[src/rtl/vq6_pkg.sv]
// vq6_pkg
// Shared definitions for the 6-element vector-quantizer loop-state block:
// element count, sorter address width, default accumulator width and
// midscale value, and the input-code clamp helper.
package vq6_pkg;

   localparam int NUM_EL        = 6;
   localparam int ADDR_W        = 3;
   localparam int STATE_W_DEF   = 8;
   localparam int RST_STATE_DEF = 128;

   // Codes 0..6 pass through; the only out-of-range 3-bit code (7) maps to 6.
   function automatic logic [ADDR_W-1:0] clamp_code(input logic [ADDR_W-1:0] code);
      return (code > 3'd6) ? 3'd6 : code;
   endfunction

endpackage

[src/rtl/vq6_rank_decode.sv]
// vq6_rank_decode
// Purely combinational rank-to-element decode. The sorter reports, for each
// rank k (5 = largest state, 0 = smallest), the address of the element that
// holds it. The top c ranks are selected and their addresses are turned into
// a one-bit-per-element enable.
// Ports:
//   c  in   clamped code, 0..6 (number of elements to enable)
//   b  in   sorter addresses, b[k] is the element address at rank k
//   e  out  per-element enable, bit i = element i selected
// Addresses 6 and 7 match no element, so they select nothing; duplicate
// addresses are used as given.
module vq6_rank_decode
   import vq6_pkg::*;
(
   input  logic [ADDR_W-1:0]             c,
   input  logic [NUM_EL-1:0][ADDR_W-1:0] b,
   output logic [NUM_EL-1:0]             e
);

   logic [NUM_EL-1:0] rank_sel;

   genvar gi, gk;
   generate
      // Rank k is selected when k >= 6 - c, rewritten as k + c >= 6 to stay unsigned.
      for (gk = 0; gk < NUM_EL; gk++) begin : g_rank
         assign rank_sel[gk] = ((4'(gk) + {1'b0, c}) >= 4'(NUM_EL));
      end

      for (gi = 0; gi < NUM_EL; gi++) begin : g_el
         logic [NUM_EL-1:0] hit;
         for (gk = 0; gk < NUM_EL; gk++) begin : g_hit
            assign hit[gk] = rank_sel[gk] && (b[gk] == ADDR_W'(gi));
         end
         assign e[gi] = |hit;
      end
   endgenerate

endmodule

[src/rtl/vq6_loop_state.sv]
// vq6_loop_state
// Loop-filter state and element selection for the 6-element VQ mismatch
// shaper. Six accumulators feed an external sorter; the sorter's address
// vector comes back, the top c ranks are enabled, and each accumulator moves
// by c - 6*e_i per valid sample (total state is conserved).
// Ports:
//   clk, rst_n     clock, asynchronous active-low reset
//   in_valid       a sample is present this cycle
//   in_code        elements to enable, 0..6 (7 treated as 6)
//   b5..b0         sorter addresses, b5 = largest state, b0 = smallest
//   st5..st0       accumulator states, wired straight to the sorter inputs
//   sel            registered element enable, bit i drives unit element i
//   out_valid      sel was loaded from a valid sample on the last edge
//   ovf            sticky saturation flag (only with VQ6_SAT_EN)
// Build option: define VQ6_SAT_EN to saturate the accumulators to
// [0, 2^STATE_W-1] and add the ovf port; otherwise updates wrap.
module vq6_loop_state
   import vq6_pkg::*;
#(
   parameter int STATE_W   = STATE_W_DEF,
   parameter int RST_STATE = RST_STATE_DEF
)(
   input  logic               clk,
   input  logic               rst_n,
   input  logic               in_valid,
   input  logic [2:0]         in_code,
   input  logic [2:0]         b5,
   input  logic [2:0]         b4,
   input  logic [2:0]         b3,
   input  logic [2:0]         b2,
   input  logic [2:0]         b1,
   input  logic [2:0]         b0,
   output logic [STATE_W-1:0] st5,
   output logic [STATE_W-1:0] st4,
   output logic [STATE_W-1:0] st3,
   output logic [STATE_W-1:0] st2,
   output logic [STATE_W-1:0] st1,
   output logic [STATE_W-1:0] st0,
   output logic [5:0]         sel,
   output logic               out_valid
`ifdef VQ6_SAT_EN
   ,
   output logic               ovf
`endif
);

   localparam logic [STATE_W-1:0] RST_VAL = STATE_W'(RST_STATE);

   logic [ADDR_W-1:0]             c;
   logic [NUM_EL-1:0][ADDR_W-1:0] b_vec;
   logic [NUM_EL-1:0]             e;
   logic [STATE_W-1:0]            st_all [NUM_EL];

   assign c     = clamp_code(in_code);
   assign b_vec = {b5, b4, b3, b2, b1, b0};

   vq6_rank_decode u_rank_decode (
      .c (c),
      .b (b_vec),
      .e (e)
   );

`ifdef VQ6_SAT_EN
   localparam int W3 = STATE_W + 3;
   logic [NUM_EL-1:0] clip;
`endif

   genvar gi;
   generate
      for (gi = 0; gi < NUM_EL; gi++) begin : g_el
         logic [STATE_W-1:0] st_reg;
         logic [STATE_W-1:0] st_next;

`ifdef VQ6_SAT_EN
         // Signed headroom: the update spans -6..+6 around an unsigned state.
         logic signed [W3-1:0] sum;
         assign sum = $signed(W3'(st_reg)) + $signed(W3'(c))
                    - (e[gi] ? $signed(W3'(6)) : $signed(W3'(0)));

         always_comb begin
            st_next  = sum[STATE_W-1:0];
            clip[gi] = 1'b0;
            if (sum < 0) begin
               st_next  = '0;
               clip[gi] = 1'b1;
            end else if (sum > $signed(W3'({STATE_W{1'b1}}))) begin
               st_next  = '1;
               clip[gi] = 1'b1;
            end
         end
`else
         // Modulo 2^STATE_W: the low bits of the wide signed sum equal this.
         assign st_next = st_reg + STATE_W'(c) - (e[gi] ? STATE_W'(6) : '0);
`endif

         always_ff @(posedge clk or negedge rst_n) begin
            if (!rst_n) begin
               st_reg <= RST_VAL;
            end else if (in_valid) begin
               st_reg <= st_next;
            end
         end

         assign st_all[gi] = st_reg;
      end
   endgenerate

   assign st5 = st_all[5];
   assign st4 = st_all[4];
   assign st3 = st_all[3];
   assign st2 = st_all[2];
   assign st1 = st_all[1];
   assign st0 = st_all[0];

   always_ff @(posedge clk or negedge rst_n) begin
      if (!rst_n) begin
         sel       <= '0;
         out_valid <= 1'b0;
      end else begin
         out_valid <= in_valid;
         if (in_valid) begin
            sel <= e;
         end
      end
   end

`ifdef VQ6_SAT_EN
   always_ff @(posedge clk or negedge rst_n) begin
      if (!rst_n) begin
         ovf <= 1'b0;
      end else if (in_valid && (|clip)) begin
         ovf <= 1'b1;
      end
   end
`endif

endmodule
[config.mk]
export PLATFORM = ihp-sg13g2
export DESIGN_NAME = vq6_loop_state
export DESIGN_NICKNAME = d
export VERILOG_FILES = /design/src/rtl/vq6_pkg.sv /design/src/rtl/vq6_rank_decode.sv /design/src/rtl/vq6_loop_state.sv
export SDC_FILE = /design/constraint.sdc
export NUM_CORES = 1
export LEC_CHECK = 0
export BUFFER_PORTS_ARGS = -buffer_cell sg13g2_buf_4
export CAP_MARGIN = 25
export CORE_UTILIZATION = 27
export DETAILED_ROUTE_END_ITERATION = 12
export PLACE_DENSITY = 0.49
export SLEW_MARGIN = 30
export SYNTH_ARGS = -nofsm -noshare
export SYNTH_HDL_FRONTEND = slang
export SYNTH_SLANG_ARGS = --single-unit
[constraint.sdc]
create_clock -name clk -period 3.7 [get_ports clk]
set_clock_uncertainty 0.15 [all_clocks]
set_input_delay 0.74 -clock clk [delete_from_list [all_inputs] [get_ports clk]]
set_output_delay 0.74 -clock clk [all_outputs]
set_load 0.05 [all_outputs]
==> results of run 1 <==
## path summary, 6_finish.rpt
check	start	slack (ns)	end	depth (start not counted)
hold reg to reg	st3[7]	0.13	st3[7]	1
max in group asynchronous	rst_n	2.02	st2[3]	4
setup reg to reg	st2[0]	1.95	st2[6]	7
min in group asynchronous	rst_n	0.60	st3[3]	1
hold / removal	st3[7]	0.13	st3[7]	1
setup / recovery	in_code[2]	0.95	st3[3]	10
## synth_stat cells, drive strengths merged
cell type,number
nand2,35
a21oi,36
xor2,11
a22oi,6
nor2b,3
a21o,11
nand3,20
and3,7
a221oi,2
inv,30
buf,37
xnor2,54
nor4,29
or4,8
dfrbpq,55
or3,4
and4,9
o21ai,29
nand3b,2
mux2,18
nor3,24
nand4,24
or2,8
nand2b,6
nor2,41
and2,12
## worst max-delay path, stage by stage
cell and delay, ns:
buf_4 0.08, buf_1 0.15, or2_1 0.23, nand4_1 0.10, nand4_1 0.27, nor2_1 0.24
mux2_1 0.21, o21ai_1 0.31, mux2_1 0.25, xor2_1 0.09
## flip-flops by register name, summed over array words and instances (netlist names)
| signal | cells |
|---|---|
| out_valid | 1 |
| st5 | 8 |
| st2 | 8 |
| sel | 6 |
| st0 | 8 |
| st4 | 8 |
| st1 | 8 |
| st3 | 8 |
## metal layers
layer,share of wire (%),vias up
Metal3,46,107
Metal1,-,2046
Metal4,3.0,4
Metal2,51,1894
Metal5,0.078,-
## layout make-up
class | instances | area share, %
Timing Repair Buffer | 114 | 15.8
Inverter | 30 | 1.85
Clock buffer | 9 | 2.41
Sequential cell | 55 | 30.6
Clock inverter | 1 | 0.0617
Multi-Input combinational cell | 399 | 49.3
## placed cells by master, fill, tap and decap left out, types with 2 or more instances in the layout
cell      synthesis  layout
mux2_1           18      18
nor2_1           40      40
buf_1            29      36
o21ai_1          29      29
and3_1            7       7
and2_1           12      12
buf_8             1       9
or2_1             8       8
nor4_1           27      27
a221oi_1          2       2
nand3_1          20      20
a21oi_1          35      35
nand4_1          24      24
or3_1             4       4
buf_4             2      78
xnor2_1          54      54
inv_1            30      31
or4_1             8       8
nor3_1           22      22
xor2_1           11      11
a22oi_1           6       6
nor3_2            2       2
a21o_1           11      11
and4_1            8       8
nand3b_1          2       2
dfrbpq_1         55      55
nand2b_1          6       6
nor4_2            2       2
nand2_1          34      34
nor2b_1           3       3
## where the power goes
| group | internal [mW] | switching (mW) |
|---|---|---|
| logic | 0.605 | 0.875 |
| clock network | 0.180 | 0.155 |
| registers | 1.18 | 0.241 |
## cell families (layout without fill, tap and decap cells)
logic type             count (synthesis)  count (layout)  share of synthesized area [%]
buffers and inverters                 67             154                           7.18
AND/OR/NAND/NOR                      232             232                           29.6
multiplexers                          18              18                           4.31
flip-flops                            55              55                           35.5
XOR/XNOR                              65              65                           12.4
AO/OA/AOI/OAI                         84              84                           10.9
==> out/qor.yml, run 1 <==
outcome: "finished, final reports clean"
end_kind: "flop"
synth-seq-area-share_pct: 35.5
tightestPinTransition_ns: 0.436
layout-drive-gt1-share_pct: 15.6
worstSetupPathType: "input port to flop"
antenna_found_initial: 0
p_leak_nw: 1180
route.metal3.wl_um: 8310
netlist.area_leader.share_pct: 35.5
synth_warnings: 1
fin_cells: 608
synth_nets: 545
cts_sinks: 55
vias: 4051
avgSynthCellArea_sq_um: 14.6
num_tap_cells: 0
synth-seq-cells: 55
antennaDiodeCount: 0
gp_congestion: 0.487
drt-total-wl_um: 17900
drv_slew: 0
numCtsBuffers: 9
multi_input_area_sq_um: 4350
setup_violations: 0
cts_tree: "built"
drtPass1Iterations: 4
powerDensity_nw_per_um2: 368
finalCriticalPeriod_ns: 2.75
netlist_area_sq_um: 7590
grt_max_degree: 9
critPathMaxFanout: 8
fmax_mhz: 364
clk_latency_ns: 0.19
grt.busiest_layer: "Metal2"
syn2layout_area_growth_pct: 16.2
grt_pass1_wl_um: 27900
hold_viol: 0
post-place-cells: 598
final_core_util_pct: 32.5
metal4_usage_pct: 0
die_area_sq_um: 41100
finalCritPeriodShare_pct: 74.2
numPortBuffers: 78
final_area_sq_um: 8820
grt_remaining_overflow: 0
die_h_um: 203
dp_slack_ns: 0.810
grt_pass1_vias: 3941
use_metal3_pct: 9.79
rsz0062_at_grt: "false"
syn_inst: 521
ioPinCount: 79
cp-start-kind: "input port"
fill_cells: 1849
whs_ns: 0.128
cts.clk_slew.worst_paths_ns: 0.03
via_per_inst: 6.66
min-delay-path-class: "flop to flop"
routedLengthmetal2_um: 9060
setup_ws_ns: 0.954
row_count: 43
maxSlewHeadroom_pct: 82.6
post_cts.repair.setup_buffers: 0
synth.area.top_cells: "dfrbpq_1 (36%), xnor2_1 (10%), mux2_1 (4.3%)"
globalRoutemetal2Util_pct: 14.6
drv_cap: 0
grt_usage_pct: 5.96
cts-resized-gates: 0
ff_latch_area_sq_um: 2690
floorplan.initialDensity_pct: 27.9
clock_path_buffers: 2
wl_per_cell_um: 29.5
cp_data_arrival_time_ns: 2.66
cts-root-buf: "buf_8"
synth_top_area_cell: "dfrbpq_1"
required_ns: 3.61
place_area_sq_um: 8600
holdBufCountCts: 0
finalNetCount: 633
drc: 0
metal4WireLength_um: 543
drt_iter0_drc: 293
die_w_um: 203
synth.distinct_cells: 36
finalPower_mw: 3.24
htreeDepth: 3
irDropWorstVdd_mv: 3.39
dp_hpwl_um: 14500
core_sq_um: 27200
drv_fanout: 0
fin_setup_tns_ns: 0
ant_nets: 0
(Power assumes the default switching activity.)
==> inputs of run 2 (changes only) <==
- PLACE_DENSITY: 0.49 -> 0.5
- clock period: 3.7 -> 2.32 ns (I/O delays scaled with it)
==> run 2 against run 1 <==
Die area unchanged. First-iteration DRC count decreased by 34%. Via count decreased by 0.62%. Cell count increased by 3.3%. Register-to-register slack got worse by 1.4 ns. Power increased by 60%. Critical path depth increased by 1. Clock power increased by 56%. Utilization increased by 0.58 points. Design area increased by 1.8%.
==> out/qor.yml, run 2 (synthesis results as in run 1) <==
p_int_mw: 3.16  # was 1.97 mW
die_area_sq_um: 41100  # unchanged
grt_remaining_overflow: 0  # unchanged
maxSlewHeadroom_pct: 85.2  # was 82.6%
fmax_mhz: 479
htreeDepth: 3  # unchanged
finalCritPeriodShare_pct: 89.9
numCtsBuffers: 9  # unchanged
setup_violations: 0  # unchanged
irDropWorstVdd_mv: 6.07  # was 3.39 mV
cts_tree: "built"  # unchanged
drc: 0  # unchanged
cts_sinks: 55  # unchanged
die_w_um: 203  # unchanged
ioPinCount: 79  # unchanged
hold_viol: 0  # unchanged
final_area_sq_um: 8970  # was 8820 sq um
via_per_inst: 6.41  # was 6.66
post_cts.repair.setup_buffers: 0  # unchanged
p_leak_nw: 1180  # about the same
routedLengthmetal2_um: 8740  # was 9060 um
dp_hpwl_um: 14500  # about the same
grt_usage_pct: 5.84  # was 5.96%
required_ns: 2.22  # was 3.61 ns
critPathMaxFanout: 8  # unchanged
drt_iter0_drc: 193  # was 293
end_kind: "flop"  # unchanged
grt_pass1_wl_um: 27600  # was 27900 um
p_sw_mw: 2.01  # was 1.27 mW
finalPower_mw: 5.17  # was 3.24 mW
drv_fanout: 0  # unchanged
r2r_slack_ns: 0.60  # was 1.95 ns
finalCriticalPeriod_ns: 2.09
cp_data_arrival_time_ns: 1.99  # was 2.66 ns
antenna_found_initial: 0  # unchanged
metal4WireLength_um: 574  # was 543 um
min-delay-path-class: "flop to flop"  # unchanged
clk_latency_ns: 0.18  # was 0.19 ns
most-common-layout-cells: "buf_4 (78), dfrbpq_1 (55), xnor2_1 (54), buf_1 (49), nor2_1 (40)"  # was buf_4 (78), dfrbpq_1 (55), xnor2_1 (54), nor2_1 (40), buf_1 (36)
switching_share_pct: 38.9  # was 39.2%
finalNetCount: 653  # was 633
worstSetupPathType: "input port to flop"  # unchanged
cts-root-buf: "buf_8"  # unchanged
row_count: 43  # unchanged
fill_cells: 1820  # was 1849
layout_commonest_cell: "buf_4"  # unchanged
layout-drive-gt1-share_pct: 16.2  # was 15.6%
syn2layout_area_growth_pct: 18.3  # was 16.2%
numPortBuffers: 78  # unchanged
pwr-share-seq_pct: 43.7  # was 43.9%
comb_power_share_pct: 46.1  # was 45.7%
whs_ns: 0.129  # was 0.128 ns
grt_max_degree: 9  # unchanged
holdBufCountCts: 0  # unchanged
drv_slew: 0  # unchanged
drtPass1Iterations: 4  # unchanged
crit_chain: "buf_4, buf_1, a21oi_1, nor4_1, or4_1, nor4_1, nor4_2, buf_1, nand4_1, a21oi_1, xnor2_1"  # was buf_4, buf_1, or2_1, nand4_1, nand4_1, nor2_1, mux2_1, o21ai_1, mux2_1, xor2_1
cts.clk_slew.worst_paths_ns: 0.03  # about the same
num_tap_cells: 0  # unchanged
powerDensity_nw_per_um2: 576  # was 368 nW/um^2
clock_path_buffers: 2  # unchanged
antennaDiodeCount: 0  # unchanged
vias: 4026  # was 4051
gp_congestion: 0.517  # was 0.487
ant_nets: 0  # unchanged
fin_setup_tns_ns: 0  # unchanged
ff_latch_area_sq_um: 2690  # unchanged
route.metal3.wl_um: 8320  # was 8310 um
cts-resized-gates: 0  # unchanged
crit_path_max_incr_delay_ns: 0.21  # was 0.31 ns
outcome: "finished, final reports clean"  # unchanged
clkPwrFrac_pct: 10.2  # was 10.4%
tightestPinTransition_ns: 0.370  # was 0.436 ns
grt_pass1_vias: 4090  # was 3941
die_h_um: 203  # unchanged
rsz0062_at_grt: "false"  # unchanged
core_sq_um: 27200  # unchanged
drt-total-wl_um: 17600  # was 17900 um
place_area_sq_um: 8760  # was 8600 sq um
wl_per_cell_um: 28.1  # was 29.5 um
drv_cap: 0  # unchanged
floorplan.initialDensity_pct: 27.9  # unchanged
final_core_util_pct: 33.1  # was 32.5%
multi_input_area_sq_um: 4350  # unchanged
crit_slowest_cell: "nor4_1"  # was o21ai_1
cp-start-kind: "input port"  # unchanged
## run 2: changes by cell type in the layout (fill, tap and decap cells not counted)
cell	change
buf_1	+13
buf_2	+7
## run 2: area by class of cell
class,count,area share (%)
multi-input cells,399,48.4
flip-flops and latches,55,30.0
repair buffers,134,17.3
clock buffers,9,2.37
inverters,30,1.82
clock inverters,1,0.0607
## run 2: metrics by stage
stage               std cells  setup WS (ns)
floorplan                 521          0.230
global placement          618          0.103
detailed placement        618         0.0773
CTS                       628          0.274
global route              628         0.0799
finish                    628          0.234
## run 2: worst max-delay path, delay by kind of cell
kind | cells | cell delay [ns]
simple gates | 5 | 0.74
buf+inv | 3 | 0.41
compound gates | 2 | 0.26
xor+xnor | 1 | 0.10
## run 2: final timing paths
kind                                   to  depth (start not counted)        from
worst min register to register     st3[7]                          1      st3[7]
worst max-delay path               st1[7]                         11  in_code[1]
min in group asynchronous       out_valid                          1       rst_n
worst min-delay path               st3[7]                          1      st3[7]
worst max register to register     st1[7]                          8      st1[2]
max in group asynchronous          st4[7]                          3       rst_n
## run 2: power by group through the flow
stage                     combinational [mW]  sequential [mW]  clock (mW)
after floorplan                         1.09             2.74           0
after global placement                  2.39             2.28           0
after detailed placement                2.41             2.29           0
after CTS                               2.42             2.28       0.551
after global routing                    2.58             2.33       0.584
final                                   2.38             2.26       0.525
## run 2: metal layers
metal | part of all wire (%) | GRT usage, %
Metal4 | 3.3 | 0.108
Metal2 | 50 | 14.0
Metal3 | 47 | 9.69
Metal5 | 0 | 0
==> inputs of run 3 (changes only) <==
- PLACE_DENSITY: 0.5 -> default
- PLACE_DENSITY_LB_ADDON: default -> 0.2
- clock period: 2.32 -> 2.7 ns (I/O delays scaled with it)
==> run 3 against run 2 <==
Sequential cell count stayed put. Design area is 1.2% lower. Critical path depth is 1 lower. Routed wire length is 2.2% higher. Power is 14% lower. Count of clock-buffer cells in the layout stayed put. Largest cell class unchanged. Via count is 1.2% lower.
==> out/qor.yml, run 3 (synthesis results as in run 1) <==
syn2layout_area_growth_pct: 16.9  # was 18.3%
drv_cap: 0  # unchanged
layout_commonest_cell: "buf_4"  # unchanged
outcome: "finished, final reports clean"  # unchanged
clk_latency_ns: 0.19  # was 0.18 ns
most-common-layout-cells: "buf_4 (78), dfrbpq_1 (55), xnor2_1 (54), nor2_1 (40), buf_1 (39)"  # was buf_4 (78), dfrbpq_1 (55), xnor2_1 (54), buf_1 (49), nor2_1 (40)
antennaDiodeCount: 0  # unchanged
grt_max_degree: 9  # unchanged
final_core_util_pct: 32.7  # was 33.1%
critPathMaxFanout: 8  # unchanged
routedLengthmetal2_um: 9380  # was 8740 um
pwr-share-seq_pct: 44.0  # was 43.7%
drt_iter0_drc: 133  # was 193
row_count: 43  # unchanged
holdBufCountCts: 0  # unchanged
rsz0062_at_grt: "false"  # unchanged
setup_violations: 0  # unchanged
hold_viol: 0  # unchanged
num_tap_cells: 0  # unchanged
drv_fanout: 0  # unchanged
ff_latch_area_sq_um: 2690  # unchanged
die_area_sq_um: 41100  # unchanged
cts_sinks: 55  # unchanged
whs_ns: 0.128  # was 0.129 ns
drt-total-wl_um: 18000  # was 17600 um
layout-drive-gt1-share_pct: 16.0  # was 16.2%
fin_setup_tns_ns: 0  # unchanged
hold_depth: 1  # unchanged
r2r-start: "st2[0]"  # was st1[2]
numPortBuffers: 78  # unchanged
switching_share_pct: 39.1  # was 38.9%
fmax_mhz: 428
vias: 3976  # was 4026
finalNetCount: 639  # was 653
route.metal3.wl_um: 8400  # was 8320 um
floorplan.initialDensity_pct: 27.9  # unchanged
dp_slack_ns: 0.171  # was 0.0773 ns
drc: 0  # unchanged
worstSetupPathType: "input port to flop"  # unchanged
die_h_um: 203  # unchanged
metal4WireLength_um: 233  # was 574 um
cp_data_arrival_time_ns: 2.24  # was 1.99 ns
p_sw_mw: 1.73  # was 2.01 mW
antenna_found_initial: 0  # unchanged
grt_pass1_wl_um: 28000  # was 27600 um
tightestPinTransition_ns: 0.343  # was 0.370 ns
via_per_inst: 6.48  # was 6.41
core_sq_um: 27200  # unchanged
ant_nets: 0  # unchanged
finalCritPeriodShare_pct: 86.5
dp_hpwl_um: 14800  # was 14500 um
irDropWorstVdd_mv: 15.1  # was 6.07 mV
gp_congestion: 0.491  # was 0.517
cts.clk_slew.worst_paths_ns: 0.03  # about the same
maxSlewHeadroom_pct: 86.3  # was 85.2%
multi_input_area_sq_um: 4350  # unchanged
required_ns: 2.61  # was 2.22 ns
wl_per_cell_um: 29.4  # was 28.1 um
cp-start-kind: "input port"  # unchanged
min_to: "st5[7]"  # was st3[7]
ioPinCount: 79  # unchanged
grt_remaining_overflow: 0  # unchanged
timing.rr.end: "st2[6]"  # was st1[7]
powerDensity_nw_per_um2: 500  # was 576 nW/um^2
htreeDepth: 3  # unchanged
post_cts.repair.setup_buffers: 0  # unchanged
clkPwrFrac_pct: 10.2  # about the same
drtPass1Iterations: 4  # unchanged
p_leak_nw: 1180  # about the same
numCtsBuffers: 9  # unchanged
grt_usage_pct: 6.01  # was 5.84%
cts-root-buf: "buf_8"  # unchanged
hp-start: "st5[7]"  # was st3[7]
p_int_mw: 2.70  # was 3.16 mW
comb_power_share_pct: 45.8  # was 46.1%
fill_cells: 1843  # was 1820
die_w_um: 203  # unchanged
clock_path_buffers: 2  # unchanged
r2r.worst_path.cells: 7  # was 8
setup_ws_ns: 0.366  # was 0.234 ns
finalPower_mw: 4.44  # was 5.17 mW
grt_pass1_vias: 4073  # was 4090
min-delay-path-class: "flop to flop"  # unchanged
finalCriticalPeriod_ns: 2.33
r2r_slack_ns: 0.95  # was 0.60 ns
cts-resized-gates: 0  # unchanged
drv_slew: 0  # unchanged
end_kind: "flop"  # unchanged
cts_tree: "built"  # unchanged
==> run 3: critical path, cell delays in order <==
cell,delay (ns)
buf_4,0.07
buf_1,0.10
or2_1,0.21
nand4_1,0.11
nand4_1,0.20
nor2_1,0.19
mux2_1,0.20
o21ai_1,0.29
mux2_1,0.24
xor2_1,0.09
==> run 3: power groups by stage <==
stage	combinational (mW)	clock [mW]	sequential, mW
after detailed placement	2.05	0	1.97
after global routing	2.20	0.493	2.01
final	2.03	0.454	1.95
after floorplan	0.934	0	2.36
after global placement	2.04	0	1.96
after CTS	2.06	0.469	1.96
==> run 3: layout make-up <==
type	count	area share, %
Clock buffer	9	2.39
Clock inverter	1	0.0614
Inverter	30	1.84
Multi-Input combinational cell	399	49.0
Sequential cell	55	30.4
Timing Repair Buffer	120	16.3
==> run 3: metal layers <==
layer / part of all wire, % / vias to the layer above / GRT usage [%]
Metal2: 52 / 1841 / 14.7
Metal1: - / 2062 / -
Metal3: 47 / 71 / 9.90
Metal5: 0.0055 / - / 0
Metal4: 1.3 / 2 / 0
==> run 3: worst max path at each step <==
stage                          start  cells after the start  slack (ns)  endpoint
after floorplan           in_code[1]                     10        0.53    st1[5]
after global placement    in_code[1]                     10        0.25    st3[3]
after detailed placement  in_code[2]                     10        0.17    st3[4]
after CTS                 in_code[2]                     10        0.38    st3[4]
after global routing      in_code[2]                     10        0.24    st3[4]
final                     in_code[2]                     10        0.37    st3[4]
==> run 3: metrics by stage <==
step | std cells | instance area [sq um]
final | 614 | 8870
after global routing | 614 | 8870
after CTS | 614 | 8870
after detailed placement | 604 | 8650
after global placement | 604 | 8650
after floorplan | 521 | 7590
